--- config.mk ---
export PLATFORM = ihp-sg13g2
export DESIGN_NAME = instr_fetch
export DESIGN_NICKNAME = d
export VERILOG_FILES = /design/src/rtl/fetch_pkg.sv /design/src/rtl/fetch_buf.sv /design/src/rtl/instr_fetch.sv
export SDC_FILE = /design/constraint.sdc
export NUM_CORES = 1
export LEC_CHECK = 0
export BUFFER_PORTS_ARGS = -buffer_cell sg13g2_buf_2
export CORE_ASPECT_RATIO = 1.5
export CORE_MARGIN = 20
export CORE_UTILIZATION = 50
export DETAILED_ROUTE_END_ITERATION = 8
export HOLD_SLACK_MARGIN = 0.08
export MAX_ROUTING_LAYER = Metal4
export PLACE_DENSITY = 0.74
export SETUP_SLACK_MARGIN = 0.3
export SYNTH_ARGS = -nofsm -noshare
export SYNTH_HDL_FRONTEND = slang
export SYNTH_SLANG_ARGS = --single-unit
--- constraint.sdc ---
create_clock -name i_clk -period 1.9 [get_ports i_clk]
set_clock_uncertainty 0.05 [all_clocks]
set_input_delay 0.38 -clock i_clk [delete_from_list [all_inputs] [get_ports i_clk]]
set_output_delay 0.38 -clock i_clk [all_outputs]
set_load 0.05 [all_outputs]
--- src/rtl/fetch_pkg.sv ---
// Shared types and constants for the instruction fetch front end.
package fetch_pkg;

  typedef logic [31:0] pc_t;
  typedef logic [31:0] instr_t;

  typedef struct packed {
    pc_t    pc;
    instr_t instr;
  } fetch_entry_t;

  typedef enum logic [0:0] {
    RUN  = 1'b0,
    HALT = 1'b1
  } fetch_state_e;

  localparam instr_t INSTR_NOP = 32'h0000_0013;
  localparam pc_t    PC_STEP   = 32'd4;

  function automatic logic is_aligned(input pc_t pc);
    return (pc[1:0] == 2'b00);
  endfunction

endpackage

--- src/rtl/fetch_buf.sv ---
// Two-entry FIFO holding {pc, instr} pairs returned by instruction memory.
module fetch_buf
  import fetch_pkg::*;
(
  input  logic         i_clk,
  input  logic         i_rst_n,
  input  logic         push,
  input  fetch_entry_t push_data,
  input  logic         pop,
  input  logic         flush,
  output logic [1:0]   count,
  output fetch_entry_t head
);

  fetch_entry_t mem_q [2];
  logic         wr_ptr;
  logic         rd_ptr;

  // Storage is cleared on reset so the head reads as zero until the first push.
  always_ff @(posedge i_clk) begin
    if (!i_rst_n) begin
      count    <= 2'd0;
      wr_ptr   <= 1'b0;
      rd_ptr   <= 1'b0;
      mem_q[0] <= '0;
      mem_q[1] <= '0;
    end else if (flush) begin
      count  <= 2'd0;
      wr_ptr <= 1'b0;
      rd_ptr <= 1'b0;
    end else begin
      if (push) begin
        mem_q[wr_ptr] <= push_data;
        wr_ptr        <= ~wr_ptr;
      end
      if (pop) begin
        rd_ptr <= ~rd_ptr;
      end
      count <= count + {1'b0, push} - {1'b0, pop};
    end
  end

  assign head = mem_q[rd_ptr];

endmodule

--- src/rtl/instr_fetch.sv ---
// Fetch initiator: issues addresses to instruction memory, buffers returned words
// and hands {pc, instr} to decode; redirects flush everything, misaligned ones halt.
module instr_fetch
  import fetch_pkg::*;
#(
  parameter pc_t RESET_PC = 32'h0000_0000
) (
  input  logic        i_clk,
  input  logic        i_rst_n,
  output logic [31:0] o_imem_pc,
  input  logic [31:0] i_imem_instr,
  input  logic        i_redirect,
  input  logic [31:0] i_redirect_pc,
  output logic        o_valid,
  input  logic        i_ready,
  output logic [31:0] o_instr,
  output logic [31:0] o_pc,
  output logic        o_fault
);

  localparam logic [0:0] ST_RUN  = RUN;
  localparam logic [0:0] ST_HALT = HALT;

  logic [0:0]   state;
  pc_t          fetch_pc;
  pc_t          inflight_pc;
  logic         inflight;
  logic         fault_q;
  logic [1:0]   buf_count;
  fetch_entry_t head_entry;
  fetch_entry_t push_entry;
  logic         pop;
  logic         push;
  logic         issue;
  logic [2:0]   credit;

  assign pop    = o_valid & i_ready;
  // Slots already committed after this cycle's pop; at most two may be outstanding.
  assign credit = {1'b0, buf_count} + {2'b00, inflight} - {2'b00, pop};
  assign issue  = (state == ST_RUN) && (credit < 3'd2);
  assign push   = inflight & ~i_redirect;

  assign push_entry.pc    = inflight_pc;
  assign push_entry.instr = i_imem_instr;

  // Issue stage: fetch_pc is presented to memory, the response arrives next cycle.
  always_ff @(posedge i_clk) begin
    if (!i_rst_n) begin
      fetch_pc <= RESET_PC;
      inflight <= 1'b0;
      state    <= ST_RUN;
      fault_q  <= 1'b0;
    end else if (i_redirect) begin
      inflight <= 1'b0;
      fetch_pc <= {i_redirect_pc[31:2], 2'b00};
      if (is_aligned(i_redirect_pc)) begin
        state   <= ST_RUN;
        fault_q <= 1'b0;
      end else begin
        state   <= ST_HALT;
        fault_q <= 1'b1;
      end
    end else begin
      inflight <= issue;
      if (issue) begin
        fetch_pc <= fetch_pc + PC_STEP;
      end
    end
  end

  always_ff @(posedge i_clk) begin
    if (issue) begin
      inflight_pc <= fetch_pc;
    end
  end

  // Response stage: returned word joins its address in the buffer.
  fetch_buf u_buf (
    .i_clk     (i_clk),
    .i_rst_n   (i_rst_n),
    .push      (push),
    .push_data (push_entry),
    .pop       (pop),
    .flush     (i_redirect),
    .count     (buf_count),
    .head      (head_entry)
  );

  assign o_imem_pc = fetch_pc;
  assign o_valid   = (buf_count != 2'd0) & ~i_redirect;
  assign o_instr   = head_entry.instr;
  assign o_pc      = head_entry.pc;
  assign o_fault   = fault_q;

endmodule

# After elaboration in Yosys (flattened, before gate mapping)
# Memory sizes are Yosys's and may differ from the RTL's. A register that Yosys moved wholly into a read port is not among the register bits.
# Index checks and enable logic that the tools add are counted.
[classes]
addsub = 5
magnitude_cmp = 1
muxes = 13
n_bitwise = 8
reduce_logical = 6
[op_table]
columns = ["op", "n"]
rows = [
  ["$mux W32", 2],
  ["$mux W64", 1],
  ["$reduce_or A64 Y1", 1],
  ["$add A32 B3 Y32 const B", 1],
  ["$mux W1", 10],
  ["$not A1 Y1", 5],
  ["$reduce_bool A2 Y1", 2],
  ["$add A2 B1 Y3", 1],
  ["$and A1 B1 Y1", 3],
  ["$lt A3 B2 Y1 const B", 1],
  ["$sub A3 B1 Y3", 1],
  ["$add A2 B1 Y2", 1],
  ["$logic_not A2 Y1", 1],
  ["$reduce_or A2 Y1", 1],
  ["$sub A2 B1 Y2", 1],
  ["$logic_and A1 B1 Y1", 1],
]
[word_totals]
ff_bits = 70
ram_bits = 128
in_bits = 68
output_inout_bits = 98
mem_count = 1
[mem_list]
columns = ["name", "words", "width", "rd", "rd_ports_with_merged_regs", "write_ports", "line_no", "text"]
rows = [
  ["u_buf.mem_q", 2, 64, 1, 1, 2, "fetch_buf.sv:15", "fetch_entry_t mem_q [2];"],
]

# Logic depth before layout (Yosys ltp)
# Gate-level depths: netlist of run 1.
[logic_depth]
word_depth = 8
ltp_mapped = 9
ltp_nobuf = 5

# Cells and area by module
# Synthesis of run 1 repeated with hierarchy kept, for this count alone.
[hier_totals]
cells_unflattened = 1002
hier_area_um2 = 18049.6
[by_module_without_submodules]
columns = ["mod", "n_inst", "cells_per_inst", "area_per_inst_um2"]
rows = [
  ["fetch_buf", 1, 674, 12112.9],
  ["instr_fetch", 1, 328, 5936.7],
]

# Worst setup path before layout of run 1
# OpenSTA, ideal clock, no wires.
[synth_path]
kind = "reg-to-reg"
startpoint = "register fetch_pc[17], in the netlist o_imem_pc[17]"
endpoint = "register fetch_pc[31], in the netlist o_imem_pc[31]"
setup_time_ps = 119
arrival_ps = 1356
path_slack_ps = 375
stages_incl_launch_ff = 8
path_buffers = 2
period_less_slack_ps = 1525
path_cell_list = "dfrbpq_1 -> buf_8 -> and4_1 -> buf_8 -> nand4_1 -> nor4_1 -> mux2_1 -> a21o_1"
[synth_via]
elab_chain_cells = 3
[synth_rtl]
columns = ["element", "line_no", "text"]
rows = [
  ["start, declared", "instr_fetch.sv:25", "pc_t fetch_pc;"],
  ["start signal, assigned", "instr_fetch.sv:55", "fetch_pc <= {i_redirect_pc[31:2], 2'b00};"],
  ["start signal, assigned", "instr_fetch.sv:66", "fetch_pc <= fetch_pc + PC_STEP;"],
  ["$add A32 B3 Y32", "instr_fetch.sv:66", ""],
  ["$mux W32", "instr_fetch.sv:65", "if (issue) begin"],
  ["$mux W32", "instr_fetch.sv:53", "end else if (i_redirect) begin"],
]
# Every way passes these cells. The select of a mux whose other input is x is not followed.
# A chain may end at the register's enable or synchronous reset.

==> impl_results.md, run 1 <==
* # clock sinks at 191
* Relative slew margins at 0.822
* Overall power consumption at 10.1 mW
* Per-cell routed wire length at 26.1 um
* Placer's final routability congestion estimate at 0.706
* Largest net degree at the start of global routing at 17
* Largest driver fanout on the critical path at 8
* Std-Cell Core Area at 32700 um^2
* Leading cell type in the layout, fill and taps excluded: sg13g2_tiehi
* Highest attainable clock frequency at 0.625 GHz
* Die Wd at 190 um
* Most frequent cells in the layout: sg13g2_tiehi (191), sg13g2_dfrbpq_1 (190), sg13g2_nand2_1 (141)
* Combinational family with the most area after synthesis: simple AND/OR/NAND/NOR gates
* Slew at the pin closest to its max-slew limit at 446 ps
* Sort of element at the start of the critical path: flop
* DR WL Metal3 at 15.5 mm
* Pins over their fanout limit at 1
* Yosys reg bits at 191
* Distinct cell type count after synthesis at 34
* CP required at 1470 ps
* Category of the worst setup path capture point: output pin
* Synthesized area per cell at 18.1 um^2
* Number of max-slew violations in the final report at 0
* Number of H-tree branching levels at 5
* I/O Buffers at 161
* Crit Path Class: flop to output pin
* Result of the run: finished with violations
* Clock Root Buffer: sg13g2_buf_8
* Initial core utilization at 0.514
* Type of the tightest min-delay check: input pin to flop
* Number of search-and-repair iterations in the first detailed-routing pass at 5
* Max VDD drop at 5.92 mV
* Post-synthesis mux area share at 0.0962
* Clock buffers created by TritonCTS at 49
* Final Net Count at 1442
* Cell-by-cell trace of the critical path: buf_8 > buf_16 > buf_16 > mux2_1 > buf_8
* Maximum capacitance violations at 0
* Synth-to-Final Area Change at 32.2%
* Hold Fails Final Rpt at 0
* Die Footprint at 50200 um^2
* Crit-path slowest cell: sg13g2_dfrbpq_2
* Routed wire length at 35.9 mm
* Violated checks: max-fanout violations
* Pwr dens at 453 nW/um^2
* Total global routing track utilization at 0.132
* Clock network latency to the later pin of the worst-skew pair at 370 ps
* Leak at 817 nW
* Vias in the first global route at 7968
* Part of the Yosys area used for sequential elements at 0.557
* Routed vias/inst at 5.60
* HPWL reported at the end of detailed placement at 27.6 mm
* Area share of and/or/nand/nor cells after synthesis at 0.138
* DR WL Metal4 at 1.34 mm
* Worst Path Arrival at 1170 ps
* Tap cells at 0
* Layout cell share with drive strength beyond 1 at 0.192
* Final setup viols at 0
* GR Overflow Total at 0
* Antenna Diode Count at 0
* CTS Hold Bufs at 0
* Metal2 WL at 19.1 mm
* Clk slew on worst S/H paths at 30 ps
* Syn Std Cell Area at 16800 um^2
* Max incr delay on CP at 230 ps
* Post-synthesis compound-gate area fraction at 0.118
* Xor/xnor share of the synthesized area at 0.0164
* Period minus WS final at 1600 ps
* Site Rows at 58
* Clock tree from TritonCTS: done
* Top-Level Pins at 166
* Setup repair after global routing missed its margin: true
* Antenna Violating Nets Remaining at 0
* Gate count of the mapped netlist at 930
* Detailed router's first-iteration violation count at 379
* Height of the die at 265 um
* First-pass GRT wire length at 54.7 mm
* Syn. warnings at 1
* Sum of negative setup slack at 0 ps
* Ratio of final minimum period to clock period at 0.842
* Via count at 7688
* Number of inserted filler cells in the final layout at 1550
* Initial antenna violation count at 0
* Buffer levels on the longest clock path at 3
* Drt drc at 0
[critical path, delay by kind of cell (launching register included)]
family	cells	cell delay (ps)
flops	1	230
buf+inv	4	380
mux	1	180
[worst paths after layout]
| check | start | endpoint | slack, ps | depth (start not counted) |
|---|---|---|---|---|
| max | flop | o_instr[21] | 300 | 5 |
| min | i_imem_instr[9] | u_buf.mem_q[1][9] | 120 | 3 |
| min reg2reg | u_buf.mem_q[1][38] | u_buf.mem_q[1][38] | 240 | 2 |
| max reg2reg | o_imem_pc[18] | o_imem_pc[28] | 330 | 7 |
[where the power goes]
group | switching, mW | internal [mW]
Clock | 1.24 | 2.50
Sequential | 0.0918 | 5.62
Combinational | 0.389 | 0.228
Total | 1.72 | 8.35
[what timing repair did]
item / CTS / global route
hold endpoints to repair: 0 / 0
gates resized for setup: 62 / 42
setup buffers: 5 / 5
setup endpoints to repair: 65 / 68
pin swaps: 1 / 2
gates cloned: 0 / 0
[Yosys cell counts]
cell type | instances | share of area
sg13g2_nand2_1 | 141 | 0.061
sg13g2_a21oi_2 | 3 | 0.0026
sg13g2_nor2b_1 | 7 | 0.0038
sg13g2_dfrbpq_1 | 191 | 0.56
sg13g2_or4_1 | 4 | 0.0035
sg13g2_tiehi | 1 | 0.00043
sg13g2_and3_1 | 3 | 0.0023
sg13g2_nand2b_1 | 3 | 0.0016
sg13g2_buf_1 | 48 | 0.021
sg13g2_nor4_2 | 1 | 0.0013
sg13g2_a21oi_1 | 27 | 0.015
sg13g2_mux2_2 | 1 | 0.0012
sg13g2_mux2_1 | 88 | 0.095
sg13g2_tielo | 1 | 0.00043
sg13g2_buf_4 | 6 | 0.0052
sg13g2_nand3_1 | 11 | 0.0059
sg13g2_a21o_1 | 5 | 0.0038
sg13g2_nor2_1 | 24 | 0.010
sg13g2_nor3_1 | 5 | 0.0027
sg13g2_and4_1 | 12 | 0.010
sg13g2_or2_1 | 5 | 0.0027
sg13g2_nor3_2 | 4 | 0.0039
sg13g2_nand3b_1 | 3 | 0.0023
sg13g2_inv_1 | 74 | 0.024
sg13g2_nand4_1 | 15 | 0.0097
sg13g2_xnor2_1 | 18 | 0.016
sg13g2_o21ai_1 | 102 | 0.055
sg13g2_nor4_1 | 24 | 0.016
sg13g2_and2_1 | 3 | 0.0016
sg13g2_a221oi_1 | 1 | 0.00086
sg13g2_xor2_1 | 1 | 0.00086
sg13g2_buf_8 | 6 | 0.0084
sg13g2_a22oi_1 | 64 | 0.041
sg13g2_buf_2 | 28 | 0.015
[cell type report]
cell class	count	area (um^2)	share of cell area
tie cells	195	1420	0.0637
repair buffers	288	3300	0.148
inverters	74	403	0.0181
clock buffers	49	1500	0.0677
multi-input cells	575	6240	0.281
flip-flops and latches	191	9360	0.421
clock inverters	1	5.44	0.000245
[cells by family after synthesis]
family / after synthesis
AO/OA/AOI/OAI: 202
flip-flops: 191
AND/OR/NAND/NOR: 265
XOR/XNOR: 19
buffers and inverters: 162
other: 2
multiplexers: 89
[sequential cells by signal, indices dropped and copies added (netlist names), named ones only]
name and count:
u_buf.rd_ptr 1, o_imem_pc 30, u_buf.mem_q 124, inflight 1, u_buf.wr_ptr 1, inflight_pc 30, u_buf.count 2, o_fault 1
[per-layer routing]
layer | part of all wire | global-route usage | up-vias
Metal4 | 0.037 | 0.00313 | 0
Metal3 | 0.43 | 0.144 | 191
Metal2 | 0.53 | 0.245 | 3460
Metal5 | 0 | - | -
Metal1 | - | - | 4037
[through the flow]
stage	area [um^2]	std cells	worst slack [ps]	utilization	hold slack (ps)
2_1_floorplan	18200	1123	375	-	222
3_3_place_gp	19800	1312	202	0.606	231
3_5_place_dp	19800	1313	194	0.606	236
4_1_cts	21800	1368	260	0.667	93.6
5_1_grt	22200	1373	204	0.679	87.3
6_report	22200	1373	299	0.679	124
No activity file was read; power rests on OpenSTA's default activity.
==> inputs of run 2 (changes only) <==
Settings changed: ABC_AREA set to 1, PLACE_DENSITY 0.74 to 0.77.
Clock period 1.9 ns to 1.47 ns, I/O delays scaled along.
==> impl_results.md, run 2 <==
* Result of the run: finished with violations
* Violated checks: max-fanout violations, negative setup slack
* Clock network latency to the later pin of the worst-skew pair at 370 ps
* Number of search-and-repair iterations in the first detailed-routing pass at 4
* Crit Path Class: flop to flop
* Syn Std Cell Area at 16000 um^2
* Final Net Count at 1697
* Height of the die at 259 um
* Worst Setup Slack, final at -881 ps
* Antenna Diode Count at 0
* Total global routing track utilization at 0.141
* Drt drc at 0
* DR WL Metal4 at 2.15 mm
* Cell count after placement at 1483
* Dominant register cell in the synthesized netlist: sg13g2_dfrbpq_1
* Routed vias/inst at 5.32
* Synth-to-Final Area Change at 53.2%
* Detailed router's first-iteration violation count at 535
* Largest driver fanout on the critical path at 2
* Pins over their fanout limit at 1
* Number of max-slew violations in the final report at 0
* Pwr dens at 537 nW/um^2
* Initial antenna violation count at 0
* Slew at the pin closest to its max-slew limit at 209 ps
* Die Footprint at 48300 um^2
* Placer's final routability congestion estimate at 0.670
* Seq. cell area at 9370 um^2
* Site Rows at 57
* Area post-placement at 20000 um^2
* Die Wd at 186 um
* Top cell type's share of synthesized area at 0.584
* Ratio of final minimum period to clock period at 1.60
* Post-route standard cell area excluding fillers at 24500 um^2
* Clock buffers created by TritonCTS at 49
* Initial core utilization at 0.510
* Area of combinational cells with multiple inputs at 5630 um^2
* Clock Root Buffer: sg13g2_buf_8
* Number of inserted filler cells in the final layout at 1180
* Type of the tightest min-delay check: input pin to flop
* Tap cells at 0
* Distinct cell type count after synthesis at 25
* Part of the Yosys area used for sequential elements at 0.584
* Max FFs per register at 124
* GR Overflow Total at 0
* Std-Cell Core Area at 31400 um^2
* I/O Buffers at 161
* Top cells by area in the synthesized netlist: sg13g2_dfrbpq_1 (58%), sg13g2_o21ai_1 (14%), sg13g2_nand2_1 (11%)
* Buffer levels on the longest clock path at 3
* Commonest cells in the synthesized netlist: sg13g2_nand2_1 (250), sg13g2_o21ai_1 (243), sg13g2_dfrbpq_1 (191)
* Clk slew on worst S/H paths at 30 ps
* DR WL Metal3 at 15.7 mm
* Antenna Violating Nets Remaining at 0
* First-pass GRT wire length at 58.1 mm
* Period minus WS final at 2350 ps
* Placement Setup Slack at -619 ps
* Gate count of the mapped netlist at 1036
* Sort of element at the start of the critical path: flop
* Largest net degree at the start of global routing at 17
* Per-cell routed wire length at 24.2 um
* Category of the worst setup path capture point: flop
* HPWL reported at the end of detailed placement at 25.0 mm
* Metal2 WL at 21.4 mm
* Layout cell share with drive strength beyond 1 at 0.267
* Yosys reg bits at 191
* Leading cell type in the layout, fill and taps excluded: sg13g2_o21ai_1
* Top-Level Pins at 166
* Dominant cell by count in the synthesized netlist: sg13g2_nand2_1
* Leak at 675 nW
* Worst Path Arrival at 2550 ps
* Synthesized area per cell at 15.5 um^2
* Highest attainable clock frequency at 0.425 GHz
* Final setup viols at 64
* Routed wire length at 39.3 mm
* Via count at 8669
* Relative slew margins at 0.917
* Number of standard cells in the final layout excluding fillers at 1628
* Max VDD drop at 35.4 mV
* Maximum capacitance violations at 0
* Area leader, netlist: sg13g2_dfrbpq_1
* Hold Fails Final Rpt at 0
* Vias in the first global route at 8664
* Post-layout util at 0.781
* Syn. warnings at 1
* Setup repair after global routing missed its margin: true
* Largest Register: u_buf.mem_q
* # clock sinks at 191
* Clock tree from TritonCTS: done
* CP required at 1670 ps
* Most frequent cells in the layout: sg13g2_o21ai_1 (243), sg13g2_tiehi (191), sg13g2_dfrbpq_1 (186)
* Number of H-tree branching levels at 5
==> run 2: changes by cell type after synthesis, moves of 12 or more <==
| cell | previous run | this run |
|---|---|---|
| sg13g2_a22oi_1 | 64 | 23 |
| sg13g2_and4_1 | 12 | 0 |
| sg13g2_buf_1 | 48 | 64 |
| sg13g2_buf_2 | 28 | 0 |
| sg13g2_inv_1 | 74 | 164 |
| sg13g2_mux2_1 | 88 | 1 |
| sg13g2_nand2_1 | 141 | 250 |
| sg13g2_nor4_1 | 24 | 0 |
| sg13g2_o21ai_1 | 102 | 243 |
==> run 2: final timing paths <==
kind | startpoint | to | slack (ps) | depth (start not counted)
setup / recovery | o_imem_pc[4] | o_imem_pc[10] | -880 | 24
hold / removal | i_redirect_pc[3] | o_imem_pc[3] | 100 | 3
setup reg to reg | o_imem_pc[4] | o_imem_pc[10] | -880 | 24
hold reg to reg | u_buf.mem_q[1][52] | u_buf.mem_q[1][52] | 250 | 2
==> run 2: layer usage <==
| layer | part of all wire | GRT usage |
|---|---|---|
| Metal2 | 0.54 | 0.268 |
| Metal5 | 0 | - |
| Metal4 | 0.055 | 0.00315 |
| Metal3 | 0.40 | 0.149 |
==> run 2: per-stage QoR <==
step	setup TNS (ps)	hold WS, ps	power [mW]
after floorplan	-12740	226	7.94
after global placement	-6350	237	8.18
after detailed placement	-8210	240	8.19
after CTS	-8780	84.3	13.1
after global routing	-24010	53.0	13.5
final	-11220	98.7	13.2
==> run 2: cell families (layout without fill, tap and decap cells) <==
logic type | Yosys count | in the layout | share of synthesized area
buf+inv | 228 | 627 | 0.0847
other cells | 2 | 195 | 0.000906
xor+xnor | 11 | 11 | 0.00997
simple gates | 315 | 315 | 0.152
mux | 2 | 2 | 0.00238
flops | 191 | 191 | 0.584
compound gates | 287 | 287 | 0.166
==> run 2: power breakdown <==
part	internal, mW	switching [mW]
sequential	7.26	0.0863
combinational	0.418	0.591
clock	3.23	1.58
==> run 2: cell type report <==
class | instances | share of cell area
clock buffer | 49 | 0.0613
sequential | 191 | 0.382
multi-input combinational | 615 | 0.229
clock inverter | 1 | 0.000222
inverter | 164 | 0.0373
timing repair buffer | 413 | 0.233
tie | 195 | 0.0577
==> run 2: timing repair <==
item                                    CTS  global route
hold buffers                             38             0
pin swaps                                18            17
setup buffers                            47            10
endpoints found under the setup margin  141           250
endpoints found under the hold margin    69             0
resized for setup                       213            87
==> run 2: critical path, stage by stage (launching register included) <==
cell	delay (ps)
sg13g2_dfrbpq_2	180
sg13g2_nand3_1	120
sg13g2_nor3_2	110
sg13g2_nand4_1	170
sg13g2_buf_1	110
sg13g2_buf_1	70
sg13g2_buf_1	70
sg13g2_buf_1	70
sg13g2_buf_1	60
sg13g2_buf_1	70
sg13g2_buf_1	70
sg13g2_buf_1	80
sg13g2_buf_2	80
sg13g2_buf_2	80
sg13g2_buf_1	60
sg13g2_buf_1	60
sg13g2_buf_1	70
sg13g2_buf_1	70
sg13g2_buf_1	70
sg13g2_buf_2	80
sg13g2_buf_8	70
sg13g2_buf_1	100
sg13g2_nor2_2	80
sg13g2_xnor2_1	100
sg13g2_a21oi_1	70
